==> src/rtl/ec_scalar_mul_ctrl.sv <==
// ec_scalar_mul_ctrl
// Left-to-right double-and-add sequencer for k*P on y^2 = x^3 + a*x + b over
// GF(p), p <= 61. It drives a single EC point-add/double unit through its
// in_valid/out_valid handshake. It resolves every degenerate case locally:
// the point at infinity, R + (-R), and doubling a point with y = 0.
//
// Optional feature: define ECSM_TIMEOUT_EN to add a per-request watchdog and
// the out_err port.
//
// state      | meaning
// -----------+-----------------------------------------------------------
// S_IDLE     | waiting for in_valid; latches operands on acceptance
// S_SCAN     | doubling step for bit k[idx] (skip / y=0 rule / request)
// S_DBL_REQ  | one-cycle doubling request to the EC unit (P = Q = R)
// S_DBL_WAIT | waiting for the doubling result
// S_BIT_ADD  | conditional add of B for bit k[idx]
// S_ADD_REQ  | one-cycle addition request to the EC unit (P = R, Q = B)
// S_ADD_WAIT | waiting for the addition result
// S_NEXT     | advance to the next lower scalar bit, or finish
// S_DONE     | one-cycle result strobe
module ec_scalar_mul_ctrl #(
  parameter int K_W         = 6,
  parameter int TIMEOUT_CYC = 1000
) (
  input  logic           clk,
  input  logic           rst_n,
  input  logic           in_valid,
  input  logic [5:0]     in_Px,
  input  logic [5:0]     in_Py,
  input  logic [K_W-1:0] in_k,
  input  logic [5:0]     in_prime,
  input  logic [5:0]     in_a,
  output logic           out_valid,
  output logic [5:0]     out_Rx,
  output logic [5:0]     out_Ry,
  output logic           out_inf,
`ifdef ECSM_TIMEOUT_EN
  output logic           out_err,
`endif
  output logic           ec_in_valid,
  output logic [5:0]     ec_Px,
  output logic [5:0]     ec_Py,
  output logic [5:0]     ec_Qx,
  output logic [5:0]     ec_Qy,
  output logic [5:0]     ec_prime,
  output logic [5:0]     ec_a,
  input  logic           ec_out_valid,
  input  logic [5:0]     ec_Rx,
  input  logic [5:0]     ec_Ry
);

  localparam int IW = (K_W > 1) ? $clog2(K_W) : 1;

  typedef enum logic [3:0] {
    S_IDLE,
    S_SCAN,
    S_DBL_REQ,
    S_DBL_WAIT,
    S_BIT_ADD,
    S_ADD_REQ,
    S_ADD_WAIT,
    S_NEXT,
    S_DONE
  } state_t;

  state_t         state, state_nxt;

  logic [5:0]     bx, by, p_r, a_r;
  logic [K_W-1:0] k_r;

  logic [5:0]     rx, ry, rx_nxt, ry_nxt;
  logic           rinf, rinf_nxt;
  logic [IW-1:0]  idx, idx_nxt;
  // set when a double was issued from BIT_ADD (R == B), so its result
  // finishes the bit instead of going on to the add step
  logic           dbl_tail, dbl_tail_nxt;

  logic           accept;
  logic           cur_bit;
  logic           tmo_hit;
  logic           abort;

  assign accept  = (state == S_IDLE) && in_valid;
  assign cur_bit = k_r[idx];

`ifdef ECSM_TIMEOUT_EN
  localparam int TW = $clog2(TIMEOUT_CYC + 1);

  logic [TW-1:0] tmo_cnt;
  logic          err_q;
  logic          waiting;

  assign waiting = (state == S_DBL_WAIT) || (state == S_ADD_WAIT);

  // Watchdog: reload on every EC request, count down while waiting. Expiry
  // lands the FSM in DONE exactly TIMEOUT_CYC cycles after ec_in_valid.
  always_ff @(posedge clk or negedge rst_n) begin
    if (!rst_n) begin
      tmo_cnt <= '0;
    end else if ((state == S_DBL_REQ) || (state == S_ADD_REQ)) begin
      tmo_cnt <= TW'(TIMEOUT_CYC - 1);
    end else if (waiting && (tmo_cnt != '0)) begin
      tmo_cnt <= tmo_cnt - TW'(1);
    end
  end

  assign tmo_hit = waiting && !ec_out_valid && (tmo_cnt == TW'(1));

  // Abort flag: cleared by each new request, set when the watchdog expires.
  always_ff @(posedge clk or negedge rst_n) begin
    if (!rst_n) begin
      err_q <= 1'b0;
    end else if (accept) begin
      err_q <= 1'b0;
    end else if (tmo_hit) begin
      err_q <= 1'b1;
    end
  end

  assign abort = err_q;
`else
  assign tmo_hit = 1'b0;
  assign abort   = 1'b0;
`endif

  // Operand capture: request inputs are only sampled while idle.
  always_ff @(posedge clk or negedge rst_n) begin
    if (!rst_n) begin
      bx  <= '0;
      by  <= '0;
      p_r <= '0;
      a_r <= '0;
      k_r <= '0;
    end else if (accept) begin
      bx  <= in_Px;
      by  <= in_Py;
      p_r <= in_prime;
      a_r <= in_a;
      k_r <= in_k;
    end
  end

  // State register and accumulator.
  always_ff @(posedge clk or negedge rst_n) begin
    if (!rst_n) begin
      state    <= S_IDLE;
      rx       <= '0;
      ry       <= '0;
      rinf     <= 1'b0;
      idx      <= '0;
      dbl_tail <= 1'b0;
    end else begin
      state    <= state_nxt;
      rx       <= rx_nxt;
      ry       <= ry_nxt;
      rinf     <= rinf_nxt;
      idx      <= idx_nxt;
      dbl_tail <= dbl_tail_nxt;
    end
  end

  // Next-state, accumulator update and all outputs (zero unless asserted).
  always_comb begin
    state_nxt    = state;
    rx_nxt       = rx;
    ry_nxt       = ry;
    rinf_nxt     = rinf;
    idx_nxt      = idx;
    dbl_tail_nxt = dbl_tail;

    out_valid    = 1'b0;
    out_Rx       = '0;
    out_Ry       = '0;
    out_inf      = 1'b0;
`ifdef ECSM_TIMEOUT_EN
    out_err      = 1'b0;
`endif
    ec_in_valid  = 1'b0;
    ec_Px        = '0;
    ec_Py        = '0;
    ec_Qx        = '0;
    ec_Qy        = '0;
    ec_prime     = '0;
    ec_a         = '0;

    case (state)
      S_IDLE: begin
        if (in_valid) begin
          state_nxt    = S_SCAN;
          rinf_nxt     = 1'b1;
          rx_nxt       = '0;
          ry_nxt       = '0;
          idx_nxt      = IW'(K_W - 1);
          dbl_tail_nxt = 1'b0;
        end
      end

      S_SCAN: begin
        dbl_tail_nxt = 1'b0;
        if (rinf) begin
          state_nxt = S_BIT_ADD;
        end else if (ry == '0) begin
          // 2R = O for a point of order 2; the EC unit cannot do this
          rinf_nxt  = 1'b1;
          state_nxt = S_BIT_ADD;
        end else begin
          state_nxt = S_DBL_REQ;
        end
      end

      S_DBL_REQ: begin
        ec_in_valid = 1'b1;
        ec_Px       = rx;
        ec_Py       = ry;
        ec_Qx       = rx;
        ec_Qy       = ry;
        ec_prime    = p_r;
        ec_a        = a_r;
        state_nxt   = S_DBL_WAIT;
      end

      S_DBL_WAIT: begin
        if (ec_out_valid) begin
          rx_nxt    = ec_Rx;
          ry_nxt    = ec_Ry;
          state_nxt = dbl_tail ? S_NEXT : S_BIT_ADD;
        end else if (tmo_hit) begin
          state_nxt = S_DONE;
        end
      end

      S_BIT_ADD: begin
        if (!cur_bit) begin
          state_nxt = S_NEXT;
        end else if (rinf) begin
          // O + B = B
          rx_nxt    = bx;
          ry_nxt    = by;
          rinf_nxt  = 1'b0;
          state_nxt = S_NEXT;
        end else if (rx == bx) begin
          if (ry != by) begin
            // R = -B, sum is the point at infinity
            rinf_nxt  = 1'b1;
            state_nxt = S_NEXT;
          end else if (ry == '0) begin
            rinf_nxt  = 1'b1;
            state_nxt = S_NEXT;
          end else begin
            // R = B: the add degenerates into a double
            dbl_tail_nxt = 1'b1;
            state_nxt    = S_DBL_REQ;
          end
        end else begin
          state_nxt = S_ADD_REQ;
        end
      end

      S_ADD_REQ: begin
        ec_in_valid = 1'b1;
        ec_Px       = rx;
        ec_Py       = ry;
        ec_Qx       = bx;
        ec_Qy       = by;
        ec_prime    = p_r;
        ec_a        = a_r;
        state_nxt   = S_ADD_WAIT;
      end

      S_ADD_WAIT: begin
        if (ec_out_valid) begin
          rx_nxt    = ec_Rx;
          ry_nxt    = ec_Ry;
          state_nxt = S_NEXT;
        end else if (tmo_hit) begin
          state_nxt = S_DONE;
        end
      end

      S_NEXT: begin
        if (idx == '0) begin
          state_nxt = S_DONE;
        end else begin
          idx_nxt   = idx - IW'(1);
          state_nxt = S_SCAN;
        end
      end

      S_DONE: begin
        out_valid = 1'b1;
        out_inf   = rinf && !abort;
        if (!rinf && !abort) begin
          out_Rx = rx;
          out_Ry = ry;
        end
`ifdef ECSM_TIMEOUT_EN
        out_err   = abort;
`endif
        state_nxt = S_IDLE;
      end

      default: begin
        state_nxt = S_IDLE;
      end
    endcase
  end

endmodule

==> config.mk <==
export PLATFORM = asap7
export DESIGN_NAME = ec_scalar_mul_ctrl
export DESIGN_NICKNAME = d
export VERILOG_FILES = /design/src/rtl/ec_scalar_mul_ctrl.sv
export SDC_FILE = /design/constraint.sdc
export NUM_CORES = 1
export LEC_CHECK = 0
export ABC_AREA = 1
export BUFFER_PORTS_ARGS = -buffer_cell BUFx2_ASAP7_75t_R
export CAP_MARGIN = 20
export CORE_MARGIN = 1
export CORE_UTILIZATION = 50
export CORNER = BC
export CTS_BUF_LIST = BUFx16f_ASAP7_75t_R
export DETAILED_ROUTE_END_ITERATION = 12
export PLACE_DENSITY = 0.78
export SYNTH_ARGS = -nofsm -noshare
export SYNTH_HDL_FRONTEND = slang
export SYNTH_SLANG_ARGS = --single-unit
==> constraint.sdc <==
# times in ps, capacitances in fF
create_clock -name clk -period 235 [get_ports clk]
set_input_delay 47 -clock clk [delete_from_list [all_inputs] [get_ports clk]]
set_output_delay 47 -clock clk [all_outputs]
set_load 2 [all_outputs]
Word level (Yosys, flattened, before mapping)
Index checks and enable logic that the tools add are counted.
W data, S select, Z words.
- RAM bits: 0
- bits in read-only memories: 0
- register bits: 51
- bits of input ports: 46
- latch bits: 0
- memories: 0
- add/sub/neg operators: 1
- $lt $le $gt $ge: 1
- equality and inequality tests: 21
- multiply operators: 0
- bitwise gates (word level): 0
- reductions and logical operators: 14
- shifts and indexed selects: 0
- muxes and demuxes: 55
- divide/modulo/power cells: 0
- operators with widths (kind ; count):
    $mux W6 ; 15
    $pmux W6 S3 ; 2
    $pmux W4 S8 ; 1
    $mux W4 ; 7
    $pmux W6 S2 ; 2
    $ne A2 B2 Y1 const B ; 10
    $mux W3 ; 6
    $mux W1 ; 17
    $eq A4 B3 Y1 const B ; 4
    $reduce_and A3 Y1 ; 3
    $eq A4 B2 Y1 const B ; 2
    $reduce_and A7 Y1 ; 1
    $eq A6 B6 Y1 ; 1
    $logic_not A6 Y1 ; 1
    $ne A6 B6 Y1 ; 1
    $pmux W1 S3 ; 2
    $pmux W3 S2 ; 1
    $reduce_bool A3 Y1 ; 2
    $reduce_and A5 Y1 ; 1
    $eq A4 B1 Y1 const B ; 1
    $eq A4 B4 Y1 const B ; 1
    $logic_not A4 Y1 ; 1
    $lt A3 B4 Y1 const B ; 1
    $reduce_or A2 Y1 ; 2
    7 further kinds ; 7

Depth between registers and ports, before layout
Gate-level depths: netlist (run 1).
- word-level depth: 7
- depth in mapped cells: 10
- depth with buffers taken out: 9

Worst setup path after synthesis (run 1)
OpenSTA, ideal clock, no wires.
- kind: register -> output
- start point: register state[3]
- end point: output ec_Px[0]
- path buffers: 1
- setup slack: -1.4 ps
- arrival: 189.4 ps
- required time: 188.0 ps
- cell stages (with the launch flop): 7
- cells stage by stage: DFFASRHQNx1 -> INVx1 -> NOR2x1 -> AND3x1 -> NOR2x1 -> BUFx3 -> NOR2x1
- cells in the longest elaborated chain, start to end: 3
- elaborated cells on any way between the ends: 4
- classes of those cells: eq/ne: 2; mux: 1; reduce/logical: 1
- ends and longest elaborated chain (what ; line ; text):
    start: declaration ; 66 ; state_t state, state_nxt;
    start signal: assignment ; 153 ; state <= state_nxt;
    $eq A4 B3 Y1 / $eq A4 B2 Y1 (equally long branches) ; 186 ; case (state)
    $reduce_or A2 Y1 (no line) (*) ; -- ;
    $mux W6 (*) ; 186 ;
    end: declaration ; 41 ; output logic [5:0] ec_Px,
Mark *: on every way between the ends. The rest lies on a longest branch, timed or not.

Worst setup path after layout (run 1)
- start point: register state[2]
- end point: output ec_a[2]
- cells in the longest elaborated chain, start to end: 3
- elaborated cells on any way between the ends: 4
- classes of those cells: eq/ne: 2; mux: 1; reduce/logical: 1
- ends and longest elaborated chain (what ; line ; text):
    $eq A4 B3 Y1 / $eq A4 B2 Y1 (equally long branches) ; 186 ;
    $reduce_or A2 Y1 (no line) (*) ; -- ;
    $mux W6 (*) ; 186 ;
    end: declaration ; 46 ; output logic [5:0] ec_a,
Marked as above.

==> results.py, run 1 <==
metrics = {
    "worst_setup_path": {
        "required_ps": 188,
        "worstSetupStartpointType": "register",
        "worst_setup_path_startpoint": "state[2]$_DFFE_PN0P_",
        "timing.reg2reg.setup_slack_ps": -0.2,
        "timing.rr.end": "ry[5]$_DFFE_PN0P_",
        "worst-r2r-cell-count": 11,
        "arrival_time_of_the_worst_setup_path_ps": 194,
        "worst_setup_path_end_kind": "output pin",
        "critical_path.max_fanout": 8,
        "crit_type": "reg2out",
        "rr_startpoint": "state[0]$_DFFE_PN0P_",
    },
    "final_layout": {
        "post_route_cells_drive_above_1_share": 0.406,
        "postLayoutCoreUtil": 0.661,
        "area_used_by_multi_input_combinational_logic_um2": 30.3,
        "fin_nets": 599,
        "area_delta_synth_final_pct": 30.7,
        "layout.area.seq_um2": 19.3,
        "insertedDiodeCount": 0,
        "cell_area_after_layout_um2": 70.0,
        "nFillCells": 512,
    },
    "synthesis": {
        "synthesis.area_per_instance_um2": 0.137,
        "synthFlopType": "DFFASRHQNx1_ASAP7_75t_R",
        "synth.cell_area_um2": 53.5,
        "synth_area_leaders": "DFFASRHQNx1_ASAP7_75t_R (36%), NOR2x1_ASAP7_75t_R (14%), AO21x1_ASAP7_75t_R (5.7%)",
        "yosys_warnings": 1,
        "synth_seq_cells": 51,
        "synth-async-reset-ratio": 1.00,
        "synthesized_instance_count": 392,
        "yosysUniqueCellTypes": 28,
        "synth_sequential_area_ratio": 0.361,
        "post-synth-top-area-cell": "DFFASRHQNx1_ASAP7_75t_R",
        "yosys.area.top_type_share": 0.361,
    },
    "placement": {
        "gpl.final_weighted_congestion": 0.602,
        "dp.final_hpwl_um": 838,
        "port_buffers": 96,
        "placed_area_um2": 63.9,
    },
    "power_and_ir_drop": {
        "vdd_drop_max_mv": 19.5,
        "cellLeakagePower_nw": 38.9,
        "p_per_area_nw_per_um2": 47900,
        "overall_power_mw": 3.35,
    },
    "detailed_routing": {
        "wirelength_mm": 1.18,
        "post_detailed_route_wirelength_per_cell_um": 1.87,
        "drt_pre_antenna_iters": 4,
        "vias": 4067,
        "avgViaCountPerCell": 6.46,
        "drtIter0Drc": 109,
        "postRouteAntennaNets": 0,
        "route.detailed.drc": 0,
    },
    "timing": {
        "final.setup_skew_ps": 3.68,
        "setup_repair_after_global_routing_missed_its_margin": "true",
        "hold_viol_final": 0,
        "finalCriticalPeriod_ps": 241,
        "worstMarginPinSlew_ps": 179,
        "maxSlewHeadroom": 0.441,
        "slew_violations": 0,
        "layout_setup_ws_ps": -6.36,
        "fin_crit_sh": 1.03,
        "report.final.setup_viol": 41,
        "timing.fmax_mhz": 4140,
    },
    "floorplanning": {
        "floorplan.initialDensity": 0.506,
        "core_ar_um2": 106,
        "fp.dieH_um": 12.3,
        "number_of_standard_cell_rows_in_the_floorplan": 38,
        "fp.dieW_um": 12.3,
        "die_area_um2": 152,
        "io-pin-count": 97,
    },
    "clocking": {
        "clock_tree.root_cell": "BUFx16f_ASAP7_75t_R",
        "cts_made_buffers": 5,
        "cts_max_level": 2,
        "cts_buffer_depth": 2,
        "worst_setup_hold_path_clk_slew_ps": 13,
        "tritoncts": "done",
        "hold_buffers": 0,
        "clk_latency_ps": 34,
        "clock-sinks": 51,
    },
    "worst_hold_path": {
        "timing.hold.worst.start": "in_a[4]",
        "whs_endpoint": "a_r[4]$_DFFE_PN0P_",
        "hold-path-cell-count": 2,
        "timing.hold.worst.class": "in2reg",
    },
    "global_route": {
        "grt_first_pass_wirelength_mm": 1.87,
        "grt_start_max_net_pins": 62,
        "first_global_vias": 3874,
        "groute.usage.overall": 0.0955,
        "overflow": 0,
    },
    "job": {
        "max_cap_viol_count": 0,
    },
    "run_status": {
        "failed_checks": "negative setup slack",
        "outcome": "finished with violations",
    },
}
cell families (layout without fill, tap and decap cells):
family	after synthesis	count (layout)	share of synthesized area
other	1	51	0.000817
and+or+nand+nor	158	158	0.322
buffers and inverters	74	186	0.0899
DFF	51	51	0.361
xor gates and xnor gates	14	14	0.0420
AOI/OAI and AO/OA	94	94	0.184
layout by cell type (no fill, tap or decap), drive strengths merged:
master	count
NAND2	24
NAND3	2
AND3	8
CKINVDC	1
TIEHI	51
XNOR2	4
OA211	1
XOR2	10
OA21	14
AOI21	9
AND2	11
AOI211	2
DFFASRHQN	51
BUF	138
AO32	24
NOR2	99
NOR3	14
AO21	35
OAI21	9
INV	47
timing repair:
action | 4_1_cts | 5_1_grt
setup buffers | 13 | 5
pin swaps | 5 | 15
gates cloned | 4 | 0
gates resized for setup | 50 | 10
setup endpoints to repair | 49 | 63
worst max-delay path: stages, from the launching register on:
cell and delay (ps):
DFFASRHQNx1_ASAP7_75t_R 48, BUFx3_ASAP7_75t_R 19, NOR2x2_ASAP7_75t_R 8, AND3x4_ASAP7_75t_R 22
NOR2x2_ASAP7_75t_R 15, BUFx6f_ASAP7_75t_R 22, NOR2x1_ASAP7_75t_R 8, BUFx3_ASAP7_75t_R 14
synthesized netlist by cell type (2+ instances only):
| cell type | n |
|---|---|
| BUFx12f_ASAP7_75t_R | 2 |
| BUFx2_ASAP7_75t_R | 22 |
| XNOR2x2_ASAP7_75t_R | 4 |
| AOI211x1_ASAP7_75t_R | 2 |
| BUFx3_ASAP7_75t_R | 3 |
| OA21x2_ASAP7_75t_R | 14 |
| NOR2x2_ASAP7_75t_R | 11 |
| NOR3x2_ASAP7_75t_R | 10 |
| NOR2x1_ASAP7_75t_R | 88 |
| INVx2_ASAP7_75t_R | 2 |
| AOI21x1_ASAP7_75t_R | 9 |
| BUFx6f_ASAP7_75t_R | 3 |
| NAND3x1_ASAP7_75t_R | 2 |
| INVx1_ASAP7_75t_R | 41 |
| AND2x4_ASAP7_75t_R | 2 |
| AND2x2_ASAP7_75t_R | 9 |
| OAI21x1_ASAP7_75t_R | 9 |
| AO21x1_ASAP7_75t_R | 35 |
| NAND2x2_ASAP7_75t_R | 3 |
| NAND2x1_ASAP7_75t_R | 21 |
| XOR2x2_ASAP7_75t_R | 10 |
| NOR3x1_ASAP7_75t_R | 4 |
| AO32x1_ASAP7_75t_R | 24 |
| AND3x1_ASAP7_75t_R | 8 |
| DFFASRHQNx1_ASAP7_75t_R | 51 |
flip-flops by register name, summed over array words and instances (netlist names), 4 cells and up:
signal  flops
a_r         6
ry          6
rx          6
p_r         6
k_r         6
state       4
by          6
bx          6
metrics by stage:
| stage | hold slack [ps] | worst slack [ps] | cells | TNS [ps] |
|---|---|---|---|---|
| after floorplan | 30.1 | 6.26 | 442 | 0 |
| after global placement | 42.0 | 14.4 | 600 | 0 |
| after detailed placement | 42.2 | 13.0 | 600 | 0 |
| after CTS | 25.3 | -6.44 | 625 | -140 |
| after global routing | 21.7 | -13.2 | 630 | -461 |
| final | 24.4 | -6.36 | 630 | -140 |
report_power, final:
group / switching [mW] / internal [mW] / leakage [nW]
sequential: 0.237 / 0.587 / 5.99
clock: 0.147 / 0.206 / 1.93
combinational: 1.11 / 1.06 / 30.9
area by class of cell:
class | instances | area share
Multi-Input combinational cell | 266 | 0.433
Sequential cell | 51 | 0.276
Timing Repair Buffer | 133 | 0.167
Tie cell | 51 | 0.0319
Tap cell | 76 | 0.0317
Inverter | 44 | 0.0290
Clock buffer | 5 | 0.0229
Clock inverter | 3 | 0.00750
Timing Repair inverter | 1 | 0.000834
worst max-delay path by stage:
stage                     to  slack (ps)  cells after the start
finish               ec_a[2]          -6                      7
global route        ec_Px[1]         -13                      7
CTS                 ec_Px[1]          -6                      7
detailed placement  ec_Qy[2]          13                      6
global placement    ec_Qy[5]          14                      6
floorplan           ec_Px[0]           6                      6
metal layers:
layer  wire, um  part of all wire  global-route usage
M5           59             0.050              0.0312
M4          137              0.12              0.0310
M6            0                 0                   0
M7            0                 0                   0
M2          394              0.34               0.215
M3          584              0.50               0.191
Power figures use the tool's default switching activity.
==> run 2, diff against run 1 <==
--- a/config.mk
+++ b/config.mk
@@ -8,12 +8,13 @@
 export ABC_AREA = 1
 export BUFFER_PORTS_ARGS = -buffer_cell BUFx2_ASAP7_75t_R
 export CAP_MARGIN = 20
+export CORE_ASPECT_RATIO = 0.6
 export CORE_MARGIN = 1
-export CORE_UTILIZATION = 50
+export CORE_UTILIZATION = 55
 export CORNER = BC
 export CTS_BUF_LIST = BUFx16f_ASAP7_75t_R
 export DETAILED_ROUTE_END_ITERATION = 12
-export PLACE_DENSITY = 0.78
+export PLACE_DENSITY = 0.81
 export SYNTH_ARGS = -nofsm -noshare
 export SYNTH_HDL_FRONTEND = slang
 export SYNTH_SLANG_ARGS = --single-unit
==> constraint.sdc (replaced) <==
# times in ps, capacitances in fF
create_clock -name clk -period 270 [get_ports clk]
set_input_delay 54 -clock clk [delete_from_list [all_inputs] [get_ports clk]]
set_output_delay 54 -clock clk [all_outputs]
set_load 2 [all_outputs]
==> results.py, run 2 (synthesis gave the netlist of run 1 again) <==
metrics = {
    "final_layout": {
        "layout.area.seq_um2": 19.3,
        "nFillCells": 508,
        "fin_nets": 582,
        "layout_common_cells": "BUFx2_ASAP7_75t_R (96), NOR2x1_ASAP7_75t_R (87), DFFASRHQNx1_ASAP7_75t_R (51), TIEHIx1_ASAP7_75t_R (51), INVx1_ASAP7_75t_R (40)",
        "final_common_cell": "BUFx2_ASAP7_75t_R",
        "post_route_cells_drive_above_1_share": 0.365,
        "insertedDiodeCount": 0,
        "area_delta_synth_final_pct": 23.5,
        "area_used_by_multi_input_combinational_logic_um2": 29.5,
    },
    "placement": {
        "gpl.final_weighted_congestion": 0.575,
        "dp.final_hpwl_um": 898,
        "port_buffers": 96,
    },
    "timing": {
        "finalCriticalPeriod_ps": 263,
        "final.setup_skew_ps": 2.45,
        "timing.fmax_mhz": 3800,
        "hold_viol_final": 0,
        "slew_violations": 0,
        "maxSlewHeadroom": 0.412,
        "setup_repair_after_global_routing_missed_its_margin": "false",
        "fin_crit_sh": 0.975,
        "setup-tns-final_ps": 0,
        "worstMarginPinSlew_ps": 188,
        "report.final.setup_viol": 0,
    },
    "clocking": {
        "cts_buffer_depth": 2,
        "clk_latency_ps": 33,
        "cts_made_buffers": 5,
        "cts_max_level": 2,
        "tritoncts": "done",
        "worst_setup_hold_path_clk_slew_ps": 12,
        "hold_buffers": 0,
        "clock-sinks": 51,
        "clock_tree.root_cell": "BUFx16f_ASAP7_75t_R",
    },
    "floorplanning": {
        "die_area_um2": 142,
        "core_ar_um2": 95.9,
        "floorplan.initialDensity": 0.558,
        "fp.dieW_um": 14.7,
        "fp.dieH_um": 9.64,
        "io-pin-count": 97,
        "number_of_standard_cell_rows_in_the_floorplan": 28,
    },
    "detailed_routing": {
        "drtIter0Drc": 105,
        "m3WireLength_um": 523,
        "route.detailed.drc": 0,
        "avgViaCountPerCell": 6.83,
        "postRouteAntennaNets": 0,
        "route.top_layer_used": "M5",
        "detail_route_m4_wl_um": 169,
        "post_detailed_route_wirelength_per_cell_um": 1.98,
        "wirelength_mm": 1.17,
        "drt_pre_antenna_iters": 4,
        "vias": 4048,
        "wl_m2_um": 426,
    },
    "worst_setup_path": {
        "worstSetupStartpointType": "register",
        "required_ps": 216,
        "arrival_time_of_the_worst_setup_path_ps": 209,
        "critical_path.max_fanout": 19,
        "crit_type": "reg2out",
        "worst_setup_path_end_kind": "output pin",
    },
    "power_and_ir_drop": {
        "p_int_mw": 1.49,
        "power.switching_mw": 1.24,
        "seqPwrFrac": 0.262,
        "p_per_area_nw_per_um2": 41400,
        "overall_power_mw": 2.74,
        "clkPwrFrac": 0.109,
        "vdd_drop_max_mv": 10.3,
        "cellLeakagePower_nw": 35.2,
        "p_sw_frac": 0.454,
        "comb_power_share": 0.629,
    },
    "global_route": {
        "overflow": 0,
        "grt_first_pass_wirelength_mm": 1.79,
        "first_global_vias": 3721,
        "grt_start_max_net_pins": 52,
        "groute.usage.overall": 0.102,
    },
    "worst_hold_path": {
        "timing.hold.worst.class": "in2reg",
    },
    "run_status": {
        "outcome": "finished clean",
    },
    "job": {
        "max_cap_viol_count": 0,
    },
}
-- run 2: per-layer routing --
layer  track usage  up-vias
M1               -     1496
M2           0.233     2170
M3           0.191      322
M4          0.0506       60
M5          0.0262        0
M6               0        0
M7               0        -
-- run 2: power groups by stage --
stage	Sequential (mW)	Clock (mW)	Combinational, mW
after floorplan	0.644	0	1.53
after global placement	0.721	0	1.66
after detailed placement	0.724	0	1.68
after CTS	0.722	0.299	1.69
after global routing	0.729	0.305	1.78
final	0.717	0.297	1.72
-- run 2: final cells by class --
cell class	count	share of cell area
Multi-Input combinational cell	266	0.447
Sequential cell	51	0.292
Timing Repair Buffer	117	0.141
Tie cell	51	0.0337
Inverter	44	0.0302
Tap cell	56	0.0247
Clock buffer	5	0.0243
Clock inverter	3	0.00728
-- run 2: worst max-delay path: stages, from the launching register on --
cell and delay [ps]:
DFFASRHQNx1_ASAP7_75t_R 43, INVx1_ASAP7_75t_R 15, NOR2x2_ASAP7_75t_R 17, AND3x1_ASAP7_75t_R 25
NOR2x1_ASAP7_75t_R 14, BUFx6f_ASAP7_75t_R 19, NOR2x1_ASAP7_75t_R 12, BUFx2_ASAP7_75t_R 17
-- run 2: through the flow --
step / instance area (um2) / hold slack, ps / worst slack [ps] / util / instances
after floorplan: 55.7 / 37.1 / 26.6 / - / 442
after global placement: 63.2 / 43.8 / 19.9 / 0.659 / 579
after detailed placement: 63.2 / 43.6 / 16.1 / 0.659 / 579
after CTS: 65.5 / 31.9 / 0.720 / 0.683 / 588
after global routing: 66.1 / 32.0 / 0.284 / 0.689 / 593
final: 66.1 / 32.2 / 6.79 / 0.689 / 593
-- run 2: repair_timing --
| item | 4_1_cts | 5_1_grt |
|---|---|---|
| pin swaps | 0 | 2 |
| setup buffers | 1 | 5 |
| setup endpoints to repair | 36 | 37 |
| resized for setup | 2 | 2 |
-- run 2: worst paths after layout --
kind | from | endpoint | slack, ps | cells after the start
hold / removal | in_a[2] | a_r[2]$_DFFE_PN0P_ | 32 | 2
hold reg to reg | dbl_tail$_DFFE_PN0P_ | dbl_tail$_DFFE_PN0P_ | 45 | 1
setup / recovery | state[3]$_DFFE_PN0P_ | ec_a[0] | 7 | 7
min in group asynchronous | rst_n | k_r[0]$_DFFE_PN0P_ | 47 | 1
max in group asynchronous | rst_n | state[2]$_DFFE_PN0P_ | 176 | 1
setup reg to reg | state[0]$_DFFE_PN0P_ | rx[4]$_DFFE_PN0P_ | 34 | 9
==> run 3, diff against run 2 <==
--- a/config.mk
+++ b/config.mk
@@ -14,7 +14,7 @@
 export CORNER = BC
 export CTS_BUF_LIST = BUFx16f_ASAP7_75t_R
 export DETAILED_ROUTE_END_ITERATION = 12
-export PLACE_DENSITY = 0.81
+export PLACE_DENSITY = 0.85
 export SYNTH_ARGS = -nofsm -noshare
 export SYNTH_HDL_FRONTEND = slang
 export SYNTH_SLANG_ARGS = --single-unit
==> constraint.sdc (replaced) <==
# times in ps, capacitances in fF
create_clock -name clk -period 270 [get_ports clk]
set_input_delay 27 -clock clk [delete_from_list [all_inputs] [get_ports clk]]
set_output_delay 27 -clock clk [all_outputs]
set_load 10 [all_outputs]
==> results.py, run 3 (synthesis gave the netlist of run 1 again) <==
metrics = {
    "timing": {
        "timing.fmax_mhz": 3700,
        "hold_slack_ps": 5.22,
        "hold_viol_final": 0,
        "fin_crit_sh": 1.00,
        "maxSlewHeadroom": 0.434,
        "setup_repair_after_global_routing_missed_its_margin": "false",
        "finalCriticalPeriod_ps": 270,
        "setup-tns-final_ps": 0,
        "final.setup_skew_ps": 3.19,
        "report.final.setup_viol": 0,
        "slew_violations": 0,
        "worstMarginPinSlew_ps": 181,
    },
    "detailed_routing": {
        "wirelength_mm": 1.18,
        "drt_pre_antenna_iters": 4,
        "route.detailed.drc": 0,
        "avgViaCountPerCell": 6.80,
        "vias": 3983,
        "drtIter0Drc": 115,
        "postRouteAntennaNets": 0,
        "post_detailed_route_wirelength_per_cell_um": 2.01,
    },
    "floorplanning": {
        "io-pin-count": 97,
        "fp.dieH_um": 9.64,
        "die_area_um2": 142,
        "fp.dieW_um": 14.7,
        "number_of_standard_cell_rows_in_the_floorplan": 28,
        "floorplan.initialDensity": 0.558,
        "core_ar_um2": 95.9,
    },
    "job": {
        "max_cap_viol_count": 0,
    },
    "worst_setup_path": {
        "cp_slowest_cell": "DFFASRHQNx1_ASAP7_75t_R",
        "cp_buf_inv_count": 3,
        "required_ps": 243,
        "slowest_delay_ps": 52,
        "timing.critical_path.cells": "BUFx3 -> AND2x4 -> AND2x2 -> NOR2x2 -> BUFx6f -> NOR2x1 -> BUFx2",
        "worstSetupStartpointType": "register",
        "arrival_time_of_the_worst_setup_path_ps": 243,
        "worst_setup_path_end_kind": "output pin",
        "crit_type": "reg2out",
        "critical-path-top-delay-family": "buffers and inverters",
        "rr_startpoint": "state[2]$_DFFE_PN0P_",
        "timing.reg2reg.setup_slack_ps": 24,
        "critical_path.max_fanout": 20,
        "timing.rr.end": "ry[1]$_DFFE_PN0P_",
        "worst-r2r-cell-count": 10,
    },
    "clocking": {
        "hold_buffers": 0,
        "cts_max_level": 2,
        "cts_post_setup_buffers_inserted": 0,
        "clock-sinks": 51,
        "tritoncts": "done",
        "post_cts.resized_instances": 2,
        "clk_latency_ps": 34,
        "worst_setup_hold_path_clk_slew_ps": 11,
        "cts_buffer_depth": 2,
        "clock_tree.root_cell": "BUFx16f_ASAP7_75t_R",
        "cts_made_buffers": 5,
    },
    "placement": {
        "port_buffers": 96,
        "gpl.final_weighted_congestion": 0.581,
        "dp.final_hpwl_um": 918,
    },
    "worst_hold_path": {
        "hold-path-cell-count": 2,
        "timing.hold.worst.start": "in_a[0]",
        "timing.hold.worst.class": "in2reg",
        "whs_endpoint": "a_r[0]$_DFFE_PN0P_",
    },
    "final_layout": {
        "layout_common_cells": "BUFx2_ASAP7_75t_R (89), NOR2x1_ASAP7_75t_R (86), DFFASRHQNx1_ASAP7_75t_R (51), TIEHIx1_ASAP7_75t_R (51), INVx1_ASAP7_75t_R (41)",
        "insertedDiodeCount": 0,
        "area_delta_synth_final_pct": 21.7,
        "post_route_cells_drive_above_1_share": 0.357,
        "fin_nets": 575,
        "final_common_cell": "BUFx2_ASAP7_75t_R",
        "postLayoutCoreUtil": 0.679,
    },
    "global_route": {
        "grtUsagem2": 0.242,
        "gr-max-usage-layer": "M2",
        "first_global_vias": 3744,
        "groute.usage.overall": 0.105,
        "grt_first_pass_wirelength_mm": 1.85,
        "use_m3": 0.205,
        "overflow": 0,
        "grt.m4_usage": 0.0373,
        "grt_start_max_net_pins": 52,
    },
    "run_status": {
        "outcome": "finished clean",
    },
    "power_and_ir_drop": {
        "cellLeakagePower_nw": 34.2,
        "p_per_area_nw_per_um2": 46400,
        "vdd_drop_max_mv": 15.6,
    },
}
run 3: layout make-up:
type | instances | area (um2)
Fill cell | 474 | 30.8
Multi-Input combinational cell | 266 | 29.5
Sequential cell | 51 | 19.3
Timing Repair Buffer | 110 | 8.56
Tie cell | 51 | 2.23
Inverter | 44 | 1.98
Tap cell | 56 | 1.63
Clock buffer | 5 | 1.60
Clock inverter | 3 | 0.248
run 3: worst max path at each step:
stage / from / slack (ps) / to / cells past startpoint
floorplan: state[1]$_DFFE_PN0P_ / 20 / out_Rx[0] / 5
global placement: state[2]$_DFFE_PN0P_ / 37 / ec_Px[2] / 7
detailed placement: state[1]$_DFFE_PN0P_ / 32 / out_Rx[5] / 5
CTS: state[3]$_DFFE_PN0P_ / 7 / ec_a[0] / 7
global route: state[2]$_DFFE_PN0P_ / 0.6 / ec_a[1] / 7
finish: state[2]$_DFFE_PN0P_ / 0.07 / ec_a[1] / 7
run 3: worst register-to-register path, stage delays in order, from the launching register on:
cell	delay [ps]
DFFASRHQNx1_ASAP7_75t_R	52
BUFx3_ASAP7_75t_R	26
AND2x4_ASAP7_75t_R	21
NAND2x2_ASAP7_75t_R	12
OAI21x1_ASAP7_75t_R	16
INVx1_ASAP7_75t_R	11
NAND2x1_ASAP7_75t_R	10
NAND2x2_ASAP7_75t_R	11
BUFx3_ASAP7_75t_R	32
NOR3x1_ASAP7_75t_R	31
NOR2x1_ASAP7_75t_R	11
run 3: routing by layer:
metal,vias up,wire [um]
M6,0,0
M3,336,551
M2,2097,418
M7,-,0
M5,0,51
M4,66,158
M1,1484,-
run 3: per-stage QoR:
step | instances | instance area, um2 | setup slack, ps | power [mW]
floorplan | 442 | 55.7 | 19.9 | 2.48
global placement | 578 | 63.0 | 37.0 | 2.67
detailed placement | 578 | 63.0 | 31.7 | 2.71
CTS | 586 | 65.0 | 7.05 | 3.00
global route | 586 | 65.1 | 0.591 | 3.10
finish | 586 | 65.1 | 0.0691 | 3.02
run 3: where the power goes:
group	leakage [nW]	switching [mW]	internal [mW]
registers	5.99	0.212	0.511
clock network	1.81	0.119	0.175
logic	26.4	1.22	0.786
total	34.2	1.55	1.47
